**config.mk**
```make
export PLATFORM = asap7
export DESIGN_NAME = irq_service_ctrl
export DESIGN_NICKNAME = d
export VERILOG_FILES = /design/src/rtl/irq_service_ctrl.sv
export SDC_FILE = /design/constraint.sdc
export NUM_CORES = 1
export LEC_CHECK = 0
export BUFFER_PORTS_ARGS = -buffer_cell BUFx2_ASAP7_75t_R
export CORE_MARGIN = 0.75
export CORE_UTILIZATION = 30
export CORNER = WC
export CTS_CLUSTER_SIZE = 10
export DETAILED_ROUTE_END_ITERATION = 8
export SYNTH_ARGS = -nofsm -noshare
export SYNTH_HDL_FRONTEND = slang
export SYNTH_SLANG_ARGS = --single-unit
```
**constraint.sdc**
```tcl
# times in ps, capacitances in fF
create_clock -name clk -period 870 [get_ports clk]
set_clock_uncertainty 5 [all_clocks]
set_input_delay 0 -clock clk [delete_from_list [all_inputs] [get_ports clk]]
set_output_delay 0 -clock clk [all_outputs]
set_load 2 [all_outputs]
```
**src/rtl/irq_service_ctrl.sv**
```systemverilog
// irq_service_ctrl: picks the highest-priority enabled pending interrupt,
// waits for an instruction boundary, captures EPC, redirects the CPU to the
// source's handler vector, pulses a clear to that source, and blocks nesting
// until ERET.
module irq_service_ctrl #(
    parameter int unsigned N_SRC      = 4,
    parameter logic [31:0] VEC_BASE   = 32'h0000_0100,
    parameter logic [31:0] VEC_STRIDE = 32'h0000_0010
) (
    input  logic             clk,
    input  logic             rst,
    input  logic [N_SRC-1:0] irq_pending,
    output logic [N_SRC-1:0] irq_clear,
    input  logic             mask_we,
    input  logic [N_SRC-1:0] mask_wdata,
    output logic [N_SRC-1:0] irq_mask,
    input  logic             instr_boundary,
    input  logic [31:0]      pc_cur,
    input  logic             eret,
    output logic             int_take,
    output logic [31:0]      int_vector,
    output logic [31:0]      epc,
    output logic             in_service,
    output logic [2:0]       active_id
);

    typedef enum logic [1:0] {
        IDLE    = 2'd0,
        TAKE    = 2'd1,
        SERVICE = 2'd2
    } state_t;

    state_t           state;
    state_t           state_nxt;
    logic [N_SRC-1:0] eligible;
    logic [2:0]       winner;
    logic             found;
    logic             decide;

    // Fixed-priority pick of the lowest enabled pending source.
    always_comb begin
        eligible = irq_pending & irq_mask;
        winner   = '0;
        found    = 1'b0;
        for (int unsigned i = 0; i < N_SRC; i++) begin
            if (eligible[i] && !found) begin
                winner = 3'(i);
                found  = 1'b1;
            end
        end
        decide = (state == IDLE) && instr_boundary && found;
    end

    // Next-state logic for the service sequence.
    always_comb begin
        state_nxt = state;
        case (state)
            IDLE:    if (decide) state_nxt = TAKE;
            TAKE:    state_nxt = SERVICE;
            SERVICE: if (eret) state_nxt = IDLE;
            default: state_nxt = IDLE;
        endcase
    end

    // State register.
    always_ff @(posedge clk) begin
        if (rst) begin
            state <= IDLE;
        end else begin
            state <= state_nxt;
        end
    end

    // Mask register and capture of source, return address and vector at the decision.
    always_ff @(posedge clk) begin
        if (rst) begin
            irq_mask   <= '1;
            active_id  <= '0;
            epc        <= '0;
            int_vector <= VEC_BASE;
        end else begin
            if (mask_we) begin
                irq_mask <= mask_wdata;
            end
            if (decide) begin
                active_id  <= winner;
                epc        <= pc_cur;
                int_vector <= VEC_BASE + VEC_STRIDE * {29'd0, winner};
            end
        end
    end

    // Outputs decode from registered state only, so none depend on inputs directly.
    always_comb begin
        int_take   = (state == TAKE);
        in_service = (state == SERVICE);
        irq_clear  = '0;
        for (int unsigned i = 0; i < N_SRC; i++) begin
            irq_clear[i] = (state == TAKE) && (active_id == 3'(i));
        end
    end

endmodule
```
## Yosys cells after proc, flatten, opt, wreduce, memory -nomap -nowiden

Cells that the tools add are included.

| cells by class | value |
|---|---|
| $add $sub $neg | 1 |
| multiply operators | 0 |
| div/mod/pow operators | 0 |
| $lt $le $gt $ge | 0 |
| eq/ne operators | 7 |
| shifts and indexed selects | 0 |
| muxes and demuxes | 10 |
| bitwise operators | 1 |
| reductions and logical operators | 15 |

Operators with widths:

| operator | number |
|---|---|
| $add 9x7->10 const A | 1 |
| $logic_and 1x1->1 | 9 |
| $eq 3x2->1 const B | 2 |
| $mux 3 | 2 |
| $pmux 2 s3 | 1 |
| $mux 1 | 5 |
| $and 4x4->4 | 1 |
| $mux 2 | 2 |
| $ne 2x2->1 const B | 2 |
| $eq 3x1->1 const B | 1 |
| $logic_not 1->1 | 3 |
| $logic_not 3->1 | 1 |
| $eq 2x1->1 const B | 1 |
| $eq 2x2->1 const B | 1 |
| $logic_not 2->1 | 1 |
| $reduce_and 2->1 | 1 |

| storage, ports and cells | value |
|---|---|
| bits in registers | 73 |
| bits in latches | 0 |
| bits in writable memories | 0 |
| ROM bits | 0 |
| memories kept | 0 |

## Longest topological paths before layout

Gate-level depths: netlist (run 1).

| logic depth | value |
|---|---|
| depth in word-level cells | 14 |
| depth in mapped cells | 7 |
| mapped depth without buffers | 5 |

## Least setup slack after synthesis (run 1)

OpenSTA, ideal clock, no wires.

| timing | value |
|---|---|
| kind | flip-flop to flip-flop |
| from | register irq_mask[2] |
| to | register epc[0] |
| library setup time | 26.9 ps |
| arrival | 337.8 ps |
| data required time | 838.1 ps |
| setup slack | 500.3 ps |
| cell stages (with the launch flop) | 8 |
| clock period less this slack | 369.7 ps |
| cells stage by stage | DFFHQNx1 INVx4 AO22x2 OAI21x1 BUFx6f OR2x2 OA211x2 BUFx6f |

| between the ends | value |
|---|---|
| longest elaborated chain between the ends | 7 |

Ends and longest elaborated chain:

| item | RTL line | text |
|---|---|---|
| start: declaration | 16 | `output logic [N_SRC-1:0] irq_mask,` |
| start signal: assignment | 83 | `irq_mask <= mask_wdata;` |
| $and 4x4->4 (*) | 42 | `eligible = irq_pending & irq_mask;` |
| $logic_and 1x1->1 (*) | 46 | `if (eligible[i] && !found) begin` |
| $mux 1 (*) | 46 |  |
| $logic_not 1->1 | 46 |  |
| $logic_and 1x1->1 | 46 |  |
| $mux 1 (*) | 46 |  |
| $logic_and 1x1->1 (*) | 51 | `decide = (state == IDLE) && instr_boundary && found;` |
| end signal: assignment | 87 | `epc <= pc_cur;` |
| end: declaration | 22 | `output logic [31:0] epc,` |

Every way passes the cells marked *; elsewhere a longest branch is shown, timed or not.
A chain may end at the register's enable or synchronous reset.

## Worst setup path in the final report (run 1)

Ends and elaborated chain as after synthesis.

==> run summary, run 1 <==
post-synthesis sequential area ratio - 37.2%
Synth top area share - 37.2%
DR vias - 2208
fin crit share - 54.5%
CTS root buf - BUFx2
Peak VDD IR - 0.000732 V
H-tree levels - 2
Die Ht - 11.7 um
initial core utilization - 30.8%
PwrDens - 2630 nW/um2
Die Area - 137 um2
switching part of the total - 27.8%
RSZ-0062 raised after global routing - false
final worst setup slack - 395 ps
Filler cells - 538
ANT nets after route - 0
# Post-CTS Setup Buffers - 0
number of global-route vias before repair - 2353
outcome - finished clean
pin count of the biggest net entering global routing - 38
Comb power frac - 28.7%
Final Hold Fails - 0
GR peak layer - M2
via/cell ratio - 5.04
synth warn - 1
internal power - 0.0000723 W
TritonCTS clock tree - built
multi-input logic area - 9.90 um2
WP data arrival - 526 ps
Row Count - 37
M3 usage - 10.3%
Yosys reg bits - 40
Total GRT Usage - 5.40%
port bufs - 90
M4 GRT Util - 3.76%
clock share of power - 22.1%
layout net count - 409
First-pass DRT Iterations - 2
CP Capture Type - flip-flop
Worst Max-Slew Pin Slew - 175 ps
WHS - 13.5 ps
post-route minimum period - 475 ps
Flop pwr share - 49.2%
# DRC - 0
CP required - 922 ps
first-pass GRT wire length - 973 um
synth top area cells - DFFHQNx1 (37%), BUFx6f (14%), OA211x2 (12%), OR2x2 (9.8%), BUFx2 (9.5%)
fmax - 2110 MHz
HPWL Detailed - 418 um
routed length per placed instance - 1.36 um
Worst-Skew Late Latency - 78 ps
clock transition at the registers of the reported paths - 55 ps
Yosys cell types - 24
buffer depth of the longest clock path - 2
Max-cap violations - 0
CORE AREA - 102 um2
synthesized instance count - 258
Leak - 450 nW
register area - 11.7 um2
Hold Path Class - input pin to flip-flop
final setup fails - 0
Setup CP Type - flip-flop to flip-flop
clock sink count - 40
crit-path max FO - 17
Max-slew headroom - 45.2%
share of cells above drive strength 1 - 63.2%
setup TNS - 0 ps
Critical Path Source Type - flip-flop
gp weighted congestion - 0.520
Total Wirelength - 594 um
Area Growth Syn to Fin - 22.0%
fin. max-slew vios - 0
Async S/R FF share, synth - 0%
Ports - 122
dominant synthesized flop cell - DFFHQNx1
area leader, netlist - DFFHQNx1
post-route cell area - 38.3 um2
chip width - 11.7 um
Post-Synthesis Cell Area - 31.4 um2
syn_area_per_cell - 0.122 um2
NetSw - 0.0000280 W
Num CTS Buffers - 5
number of diodes - 0
GRT M2 Usage - 10.3%
Post-Place Setup Slack - 395 ps
dpl cell area - 33.8 um2
Iteration-0 DRC Markers - 32
grt total ovfl - 0
==> cell type report <==
class	count	area share, %
Multi-Input combinational cell	98	25.9
Tie cell	31	3.54
Timing Repair Buffer	143	27.2
Tap cell	74	5.64
Clock buffer	7	1.68
Sequential cell	40	30.5
Inverter	45	5.56
==> Yosys cell counts (2+ instances only) <==
| master | number |
|---|---|
| BUFx2 | 41 |
| DFFHQNx1 | 40 |
| INVx1 | 40 |
| OR2x2 | 35 |
| OA211x2 | 32 |
| BUFx6f | 31 |
| AND3x1 | 6 |
| AO21x1 | 6 |
| NAND2x1 | 6 |
| AND2x2 | 3 |
| AO22x2 | 2 |
| INVx3 | 2 |
| INVx4 | 2 |
| OA21x2 | 2 |
==> stage by stage <==
step                instances  power (W)  utilization [%]
finish                    438   0.000101             37.5
global route              438   0.000105             37.5
CTS                       438   0.000102             37.5
detailed placement        379  0.0000774             33.2
global placement          379  0.0000772             33.2
floorplan                 287  0.0000793                -
==> worst max-delay path: stages (launching register included) <==
cell,delay [ps]
DFFHQNx1,108
INVx4,19
AO22x2,48
OAI21x1,86
BUFx2,95
OR2x2,48
OA211x2,39
==> sequential cells by signal (all words and copies together) (netlist names) <==
signal	cells
state	2
irq_mask	4
epc	32
int_vector	2
==> path summary, 6_finish.rpt <==
| path | startpoint | slack, ps | cells after the start | to |
|---|---|---|---|---|
| setup / recovery | irq_mask[2] | 395 | 6 | epc[0] |
| hold / removal | pc_cur[13] | 13 | 4 | epc[13] |
| setup reg to reg | irq_mask[2] | 395 | 6 | epc[0] |
| hold reg to reg | epc[31] | 108 | 2 | epc[31] |
==> cells in the final DEF, fill, tap and decap left out, types with 3 or more instances in the layout <==
cell and instances:
DFFHQNx1 40, AND2x2 3, OA211x2 32, AO21x1 6, INVx1 40, TIELOx1 30, AND3x1 6, BUFx2 149
OR2x2 35, NAND2x1 6
==> power by group through the flow <==
stage          sequential (W)   clock, W  combinational (W)
3_5_place_dp        0.0000514          0          0.0000260
6_report            0.0000496  0.0000223          0.0000290
4_1_cts             0.0000496  0.0000234          0.0000292
2_1_floorplan       0.0000512          0          0.0000280
3_3_place_gp        0.0000514          0          0.0000258
5_1_grt             0.0000499  0.0000244          0.0000307
==> timing repair <==
item,in CTS,in global routing
setup endpoints to repair,0,0
gates resized for setup,0,0
endpoints found under the hold margin,39,0
hold buffers,52,0
==> cell families after synthesis <==
kind of cell           Yosys count  share of synthesized area (%)
AND/OR/NAND/NOR                 53                           15.2
flip-flops                      40                           37.2
buffers and inverters          118                           31.0
other                            2                          0.279
AO/OA/AOI/OAI                   45                           16.4
==> layer usage <==
layer | up-vias | wire [um]
M1 | 925 | -
M7 | - | 0
M4 | 64 | 76
M5 | 0 | 43
M6 | 0 | 0
M2 | 1072 | 218
M3 | 147 | 256
(Power assumes the default switching activity.)
==> inputs of run 2 (changes only) <==
--- a/config.mk
+++ b/config.mk
@@ -5,6 +5,7 @@
 export SDC_FILE = /design/constraint.sdc
 export NUM_CORES = 1
 export LEC_CHECK = 0
+export ABC_AREA = 1
 export BUFFER_PORTS_ARGS = -buffer_cell BUFx2_ASAP7_75t_R
 export CORE_MARGIN = 0.75
 export CORE_UTILIZATION = 30
==> constraint.sdc (replaced) <==
# times in ps, capacitances in fF
create_clock -name clk -period 440 [get_ports clk]
set_clock_uncertainty 5 [all_clocks]
set_input_delay 0 -clock clk [delete_from_list [all_inputs] [get_ports clk]]
set_output_delay 0 -clock clk [all_outputs]
set_load 2 [all_outputs]
==> run 2 against run 1 <==
Worst setup slack worse by 360 ps. Synthesized area is 5.8% higher. Routed wire length rose by 5.1%. Maximum frequency is 18% higher. First-iteration DRC count decreased by 59%. Synthesized cell count increased by 0.78%. Flip-flop and latch count is the same. Combinational power rose to 3.1 times the previous value. Non-clock buffer count up 75. Via count rose by 16%. Die area grew 5.0%. Critical endpoint is now epc[19]. Largest power group unchanged. Highest routed layer unchanged.
==> run summary, run 2 <==
outcome - finished clean
initial core utilization - 30.9% (+0.10 points)
DR top layer - M5
M4 routed WL - 54 um (-29%)
DR vias - 2556 (+16%)
clock sink count - 40 (unchanged)
H-tree levels - 2 (unchanged)
post-synthesis sequential area ratio - 35.1% (-2.0 points)
Final Hold Fails - 0 (unchanged)
HPWL Detailed - 433 um (+3.5%)
chip width - 12.0 um (+2.5%)
Total GRT Usage - 5.39% (-0.013 points)
synth top area cells - DFFHQNx1 (35%), OAI21x1 (13%), NOR2x2 (13%), AND2x2 (9.2%), BUFx2 (7.7%)
Largest regs - epc x32, irq_mask x4
Total Wirelength - 624 um (+5.1%)
share of cells above drive strength 1 - 64.3% (+1.1 points)
layout net count - 514 (+26%)
clock transition at the registers of the reported paths - 61 ps (+6 ps)
HP Start - eret
Area Growth Syn to Fin - 46.7%
M2 WL - 232 um (+6.4%)
CTS Hold Bufs - 103 (+98%)
cell with the most instances after synthesis - DFFHQNx1
Row Count - 38 (+2.7%)
TritonCTS clock tree - built
most frequent cells in the layout - BUFx2 (222), DFFHQNx1 (40), INVx1 (38), OAI21x1 (38), AND2x2 (35)
ANT nets after route - 0 (unchanged)
# DRC - 0 (unchanged)
max reg flops - 32 (unchanged)
CORE AREA - 107 um2 (+5.4%)
# Post-CTS Setup Buffers - 0 (unchanged)
First-pass DRT Iterations - 2 (unchanged)
Peak VDD IR - 0.00183 V (+150%)
WP data arrival - 458 ps (-68 ps)
Max-slew headroom - 26.3% (-19 points)
number of global-route vias before repair - 2706 (+15%)
Critical Path Source Type - flip-flop
setup TNS - 0 ps (unchanged)
PwrDens - 4900 nW/um2 (+86%)
RSZ-0062 raised after global routing - false
buffer depth of the longest clock path - 2 (unchanged)
Post-Synthesis Cell Area - 33.2 um2 (+5.8%)
M3 WL - 301 um (+18%)
Worst-Skew Late Latency - 82 ps (+4 ps)
area leader, netlist - DFFHQNx1
Max-cap violations - 0 (unchanged)
dominant synthesized flop cell - DFFHQNx1
final setup fails - 0 (unchanged)
first-pass GRT wire length - 1070 um (+9.8%)
synthesized instance count - 260 (+0.78%)
syn_area_per_cell - 0.128 um2 (+4.9%)
port bufs - 90 (unchanged)
Die Area - 144 um2 (+5.0%)
crit path from - irq_mask[3]
Iteration-0 DRC Markers - 13 (-59%)
Ports - 122 (unchanged)
dpl cell area - 38.8 um2 (+15%)
top cells by count, synth - DFFHQNx1 (40), INVx1 (38), OAI21x1 (38)
worst r2r src - irq_mask[3]
fin util - 45.3% (+7.7 points)
number of diodes - 0 (unchanged)
grt total ovfl - 0 (unchanged)
synth warn - 1 (unchanged)
Synth top area share - 35.1% (-2.0 points)
Hold Path Class - input pin to flip-flop
gp weighted congestion - 0.504 (-3.2%)
Yosys reg bits - 40 (unchanged)
CTS root buf - BUFx2
CP required - 496 ps (-426 ps)
via/cell ratio - 4.68 (-7.1%)
fin crit share - 91.4% (+37 points)
Leak - 552 nW (+23%)
Setup CP Type - flip-flop to flip-flop
post-route cell area - 48.7 um2 (+27%)
Die Ht - 12.0 um (+2.5%)
fmax - 2490 MHz (+18%)
Num CTS Buffers - 5 (unchanged)
PostCTS Resize Cnt - 0 (unchanged)
final total power - 0.000238 W (+140%)
Worst Max-Slew Pin Slew - 236 ps (+60.6 ps)
routed length per placed instance - 1.14 um (-16%)
fin. max-slew vios - 0 (unchanged)
leading cell type in the layout, fill and taps excluded - BUFx2
Yosys cell types - 22 (-8.3%)
crit-path max FO - 41 (+24)
Top reg by flops - epc
pin count of the biggest net entering global routing - 42 (+11%)
CP Capture Type - flip-flop
Async S/R FF share, synth - 0% (unchanged)
post-route minimum period - 402 ps (-72.2 ps)
==> run 2: through the flow <==
stage	hold slack, ps	cells	worst slack (ps)
detailed placement	34.8	412	78.3
global placement	35.2	412	81.1
global route	4.63	546	18.7
CTS	-59.2	523	45.9
floorplan	6.31	289	103
finish	11.1	546	37.7
==> run 2: final cells by class <==
type                    instances  area (um2)
fillers                       535        58.8
repair buffers                218        16.0
multi-input cells             130        14.7
flip-flops and latches         40        11.7
well taps                      76        2.22
inverters                      43        2.06
tie cells                      31        1.36
clock buffers                   7       0.642
clock inverters                 1      0.0729
==> run 2: final timing paths <==
path,endpoint,slack (ps),cells past startpoint
max reg2reg,epc[19],38,8
min,state[1],11,6
max,epc[19],38,8
min reg2reg,epc[6],95,2
==> run 2: report_power, final <==
part,leakage (nW),switching [W],internal (W)
registers,114,0.00000479,0.0000955
logic,428,0.0000443,0.0000457
clock network,11.0,0.0000282,0.0000191
total,552,0.0000774,0.000160
==> run 2: cell families after synthesis <==
group                  count (synthesis)  synth area share [%]
AND/OR/NAND/NOR                       84                  28.3
other                                  2                 0.264
buffers and inverters                 88                  20.3
AO/OA/AOI/OAI                         46                  16.0
flip-flops                            40                  35.1
==> run 2: layer usage <==
layer | vias to the layer above | GRT usage (%)
M4 | 61 | 2.83
M6 | 0 | 0
M1 | 1127 | -
M2 | 1229 | 10.3
M5 | 0 | 2.17
M7 | - | 0
M3 | 139 | 11.1
==> run 2: worst max-delay path, cell delays in order, from the launching register on <==
cell and delay [ps]:
DFFHQNx1 117, INVx4 22, NAND2x2 21, NAND2x2 17, OAI21x1 23, BUFx5 72, OAI21x1 29, BUFx2 45
NOR2x2 13
==> inputs of run 3 (changes only) <==
--- a/config.mk
+++ b/config.mk
@@ -8,10 +8,11 @@
 export ABC_AREA = 1
 export BUFFER_PORTS_ARGS = -buffer_cell BUFx2_ASAP7_75t_R
 export CORE_MARGIN = 0.75
-export CORE_UTILIZATION = 30
+export CORE_UTILIZATION = 48
 export CORNER = WC
 export CTS_CLUSTER_SIZE = 10
 export DETAILED_ROUTE_END_ITERATION = 8
+export PLACE_DENSITY = 0.81
 export SYNTH_ARGS = -nofsm -noshare
 export SYNTH_HDL_FRONTEND = slang
 export SYNTH_SLANG_ARGS = --single-unit
==> run 3 against run 2 <==
Worst setup slack got worse by 6.7 ps. Clock-buffer cell count grew 1. Flip-flop and latch count unchanged. Total power decreased by 2.2%. Hold slack lost 4.1 ps. First-iteration DRC count rose to 2.5 times the previous value. Combinational power barely moved. Core utilization rose by 27 points. Via count grew 2.2%. Critical endpoint is now epc[16].
==> run summary, run 3 (synthesized netlist as in run 2, its figures left out) <==
buffer depth of the longest clock path - 2 (unchanged)
TritonCTS clock tree - built
final setup fails - 0 (unchanged)
Leak - 550 nW (-0.45%)
initial core utilization - 49.6% (+19 points)
clock sink count - 40 (unchanged)
Die Area - 96.3 um2 (-33%)
Ports - 122 (unchanged)
WHS - 7.00 ps (-4.06 ps)
Top reg by flops - epc
fin. max-slew vios - 0 (unchanged)
# DRC - 0 (unchanged)
CORE AREA - 66.9 um2 (-38%)
most frequent cells in the layout - BUFx2 (224), DFFHQNx1 (40), INVx1 (38), OAI21x1 (38), AND2x2 (35)
M4 routed WL - 53 um (-1.9%)
DR vias - 2612 (+2.2%)
layout net count - 515 (+0.19%)
M3 WL - 340 um (+13%)
crit-path max FO - 35 (-15%)
fmax - 2450 MHz (-1.6%)
Max-slew headroom - 43.3% (+17 points)
CP Capture Type - flip-flop
Hold Path Class - input pin to flip-flop
Filler cells - 344 (-36%)
Largest regs - epc x32, irq_mask x4
M2 WL - 215 um (-7.3%)
share of cells above drive strength 1 - 64.3% (+0.076 points)
Critical Path Source Type - flip-flop
Row Count - 30 (-21%)
final total power - 0.000233 W (-2.2%)
final worst setup slack - 31.0 ps (-6.72 ps)
PostCTS Resize Cnt - 0 (unchanged)
dpl cell area - 38.4 um2 (-0.94%)
routed length per placed instance - 1.22 um (+6.9%)
Setup CP Type - flip-flop to flip-flop
leading cell type in the layout, fill and taps excluded - BUFx2
number of global-route vias before repair - 2793 (+3.2%)
Iteration-0 DRC Markers - 33 (+20)
H-tree levels - 2 (unchanged)
chip width - 9.81 um (-18%)
Peak VDD IR - 0.00136 V (-26%)
Max-cap violations - 0 (unchanged)
Worst Max-Slew Pin Slew - 181 ps (-54.4 ps)
number of diodes - 0 (unchanged)
max reg flops - 32 (unchanged)
PwrDens - 4840 nW/um2 (-1.1%)
post-route cell area - 48.1 um2 (-1.1%)
Worst-Skew Late Latency - 78 ps (-4 ps)
multi-input logic area - 14.7 um2 (unchanged)
Total GRT Usage - 8.49% (+3.1 points)
CTS root buf - BUFx2
gp weighted congestion - 0.517 (+2.7%)
fin crit share - 93.0% (+1.5 points)
WP data arrival - 462 ps (+4 ps)
grt total ovfl - 0 (unchanged)
pin count of the biggest net entering global routing - 36 (-14%)
clock transition at the registers of the reported paths - 55 ps (-6 ps)
register area - 11.7 um2 (unchanged)
Die Ht - 9.81 um (-18%)
Post-Place Setup Slack - 71.0 ps (-7.29 ps)
via/cell ratio - 4.92 (+5.1%)
post-route minimum period - 409 ps (+6.72 ps)
Area Growth Syn to Fin - 45.1%
first-pass GRT wire length - 1090 um (+1.7%)
Num CTS Buffers - 5 (unchanged)
DR top layer - M5
Final Hold Fails - 0 (unchanged)
Total Wirelength - 649 um (+4.0%)
CP required - 493 ps (-3 ps)
outcome - finished clean
ANT nets after route - 0 (unchanged)
port bufs - 90 (unchanged)
setup TNS - 0 ps (unchanged)
HPWL Detailed - 427 um (-1.4%)
RSZ-0062 raised after global routing - false
First-pass DRT Iterations - 2 (unchanged)
-- run 3: routing by layer --
| layer | vias to the layer above | track usage [%] |
|---|---|---|
| M1 | 1129 | - |
| M2 | 1271 | 14.6 |
| M3 | 145 | 19.3 |
| M4 | 67 | 3.73 |
| M5 | 0 | 3.33 |
| M6 | 0 | 0 |
| M7 | - | 0 |
-- run 3: worst paths after layout --
path                                startpoint            end  slack (ps)  depth (start not counted)
worst max-delay path               irq_mask[3]        epc[16]          31                          8
worst min-delay path            irq_pending[1]  int_vector[5]           7                          6
worst max register to register     irq_mask[3]        epc[16]          31                          8
worst min register to register          epc[8]         epc[8]          95                          2
-- run 3: layout make-up --
type                    instances  share of cell area, %
clock buffers                   8                   1.30
repair buffers                219                   33.2
flip-flops and latches         40                   24.2
tie cells                      31                   2.82
well taps                      60                   3.63
multi-input cells             130                   30.6
inverters                      43                   4.24
-- run 3: repair_timing --
action	CTS	global route
hold endpoints to repair	40	11
setup buffers	0	0
setup endpoints to repair	0	0
hold buffers	103	22
-- run 3: critical path: stages, from the launching register on --
cell,delay [ps]
DFFHQNx1,115
INVx4,22
NAND2x2,21
NAND2x2,17
OAI21x1,23
BUFx3,85
OAI21x1,31
BUFx2,44
NOR2x2,15
-- run 3: metrics by stage --
step                std cells  utilization (%)
floorplan                 289                -
global placement          398             57.4
detailed placement        398             57.4
CTS                       509             69.5
global route              531             71.9
finish                    531             71.9
-- run 3: report_power, final --
part           switching (W)   total, W  internal (W)
Clock              0.0000261  0.0000418     0.0000157
Combinational      0.0000450  0.0000908     0.0000454
Sequential        0.00000482   0.000100     0.0000954
Total              0.0000759   0.000233      0.000157
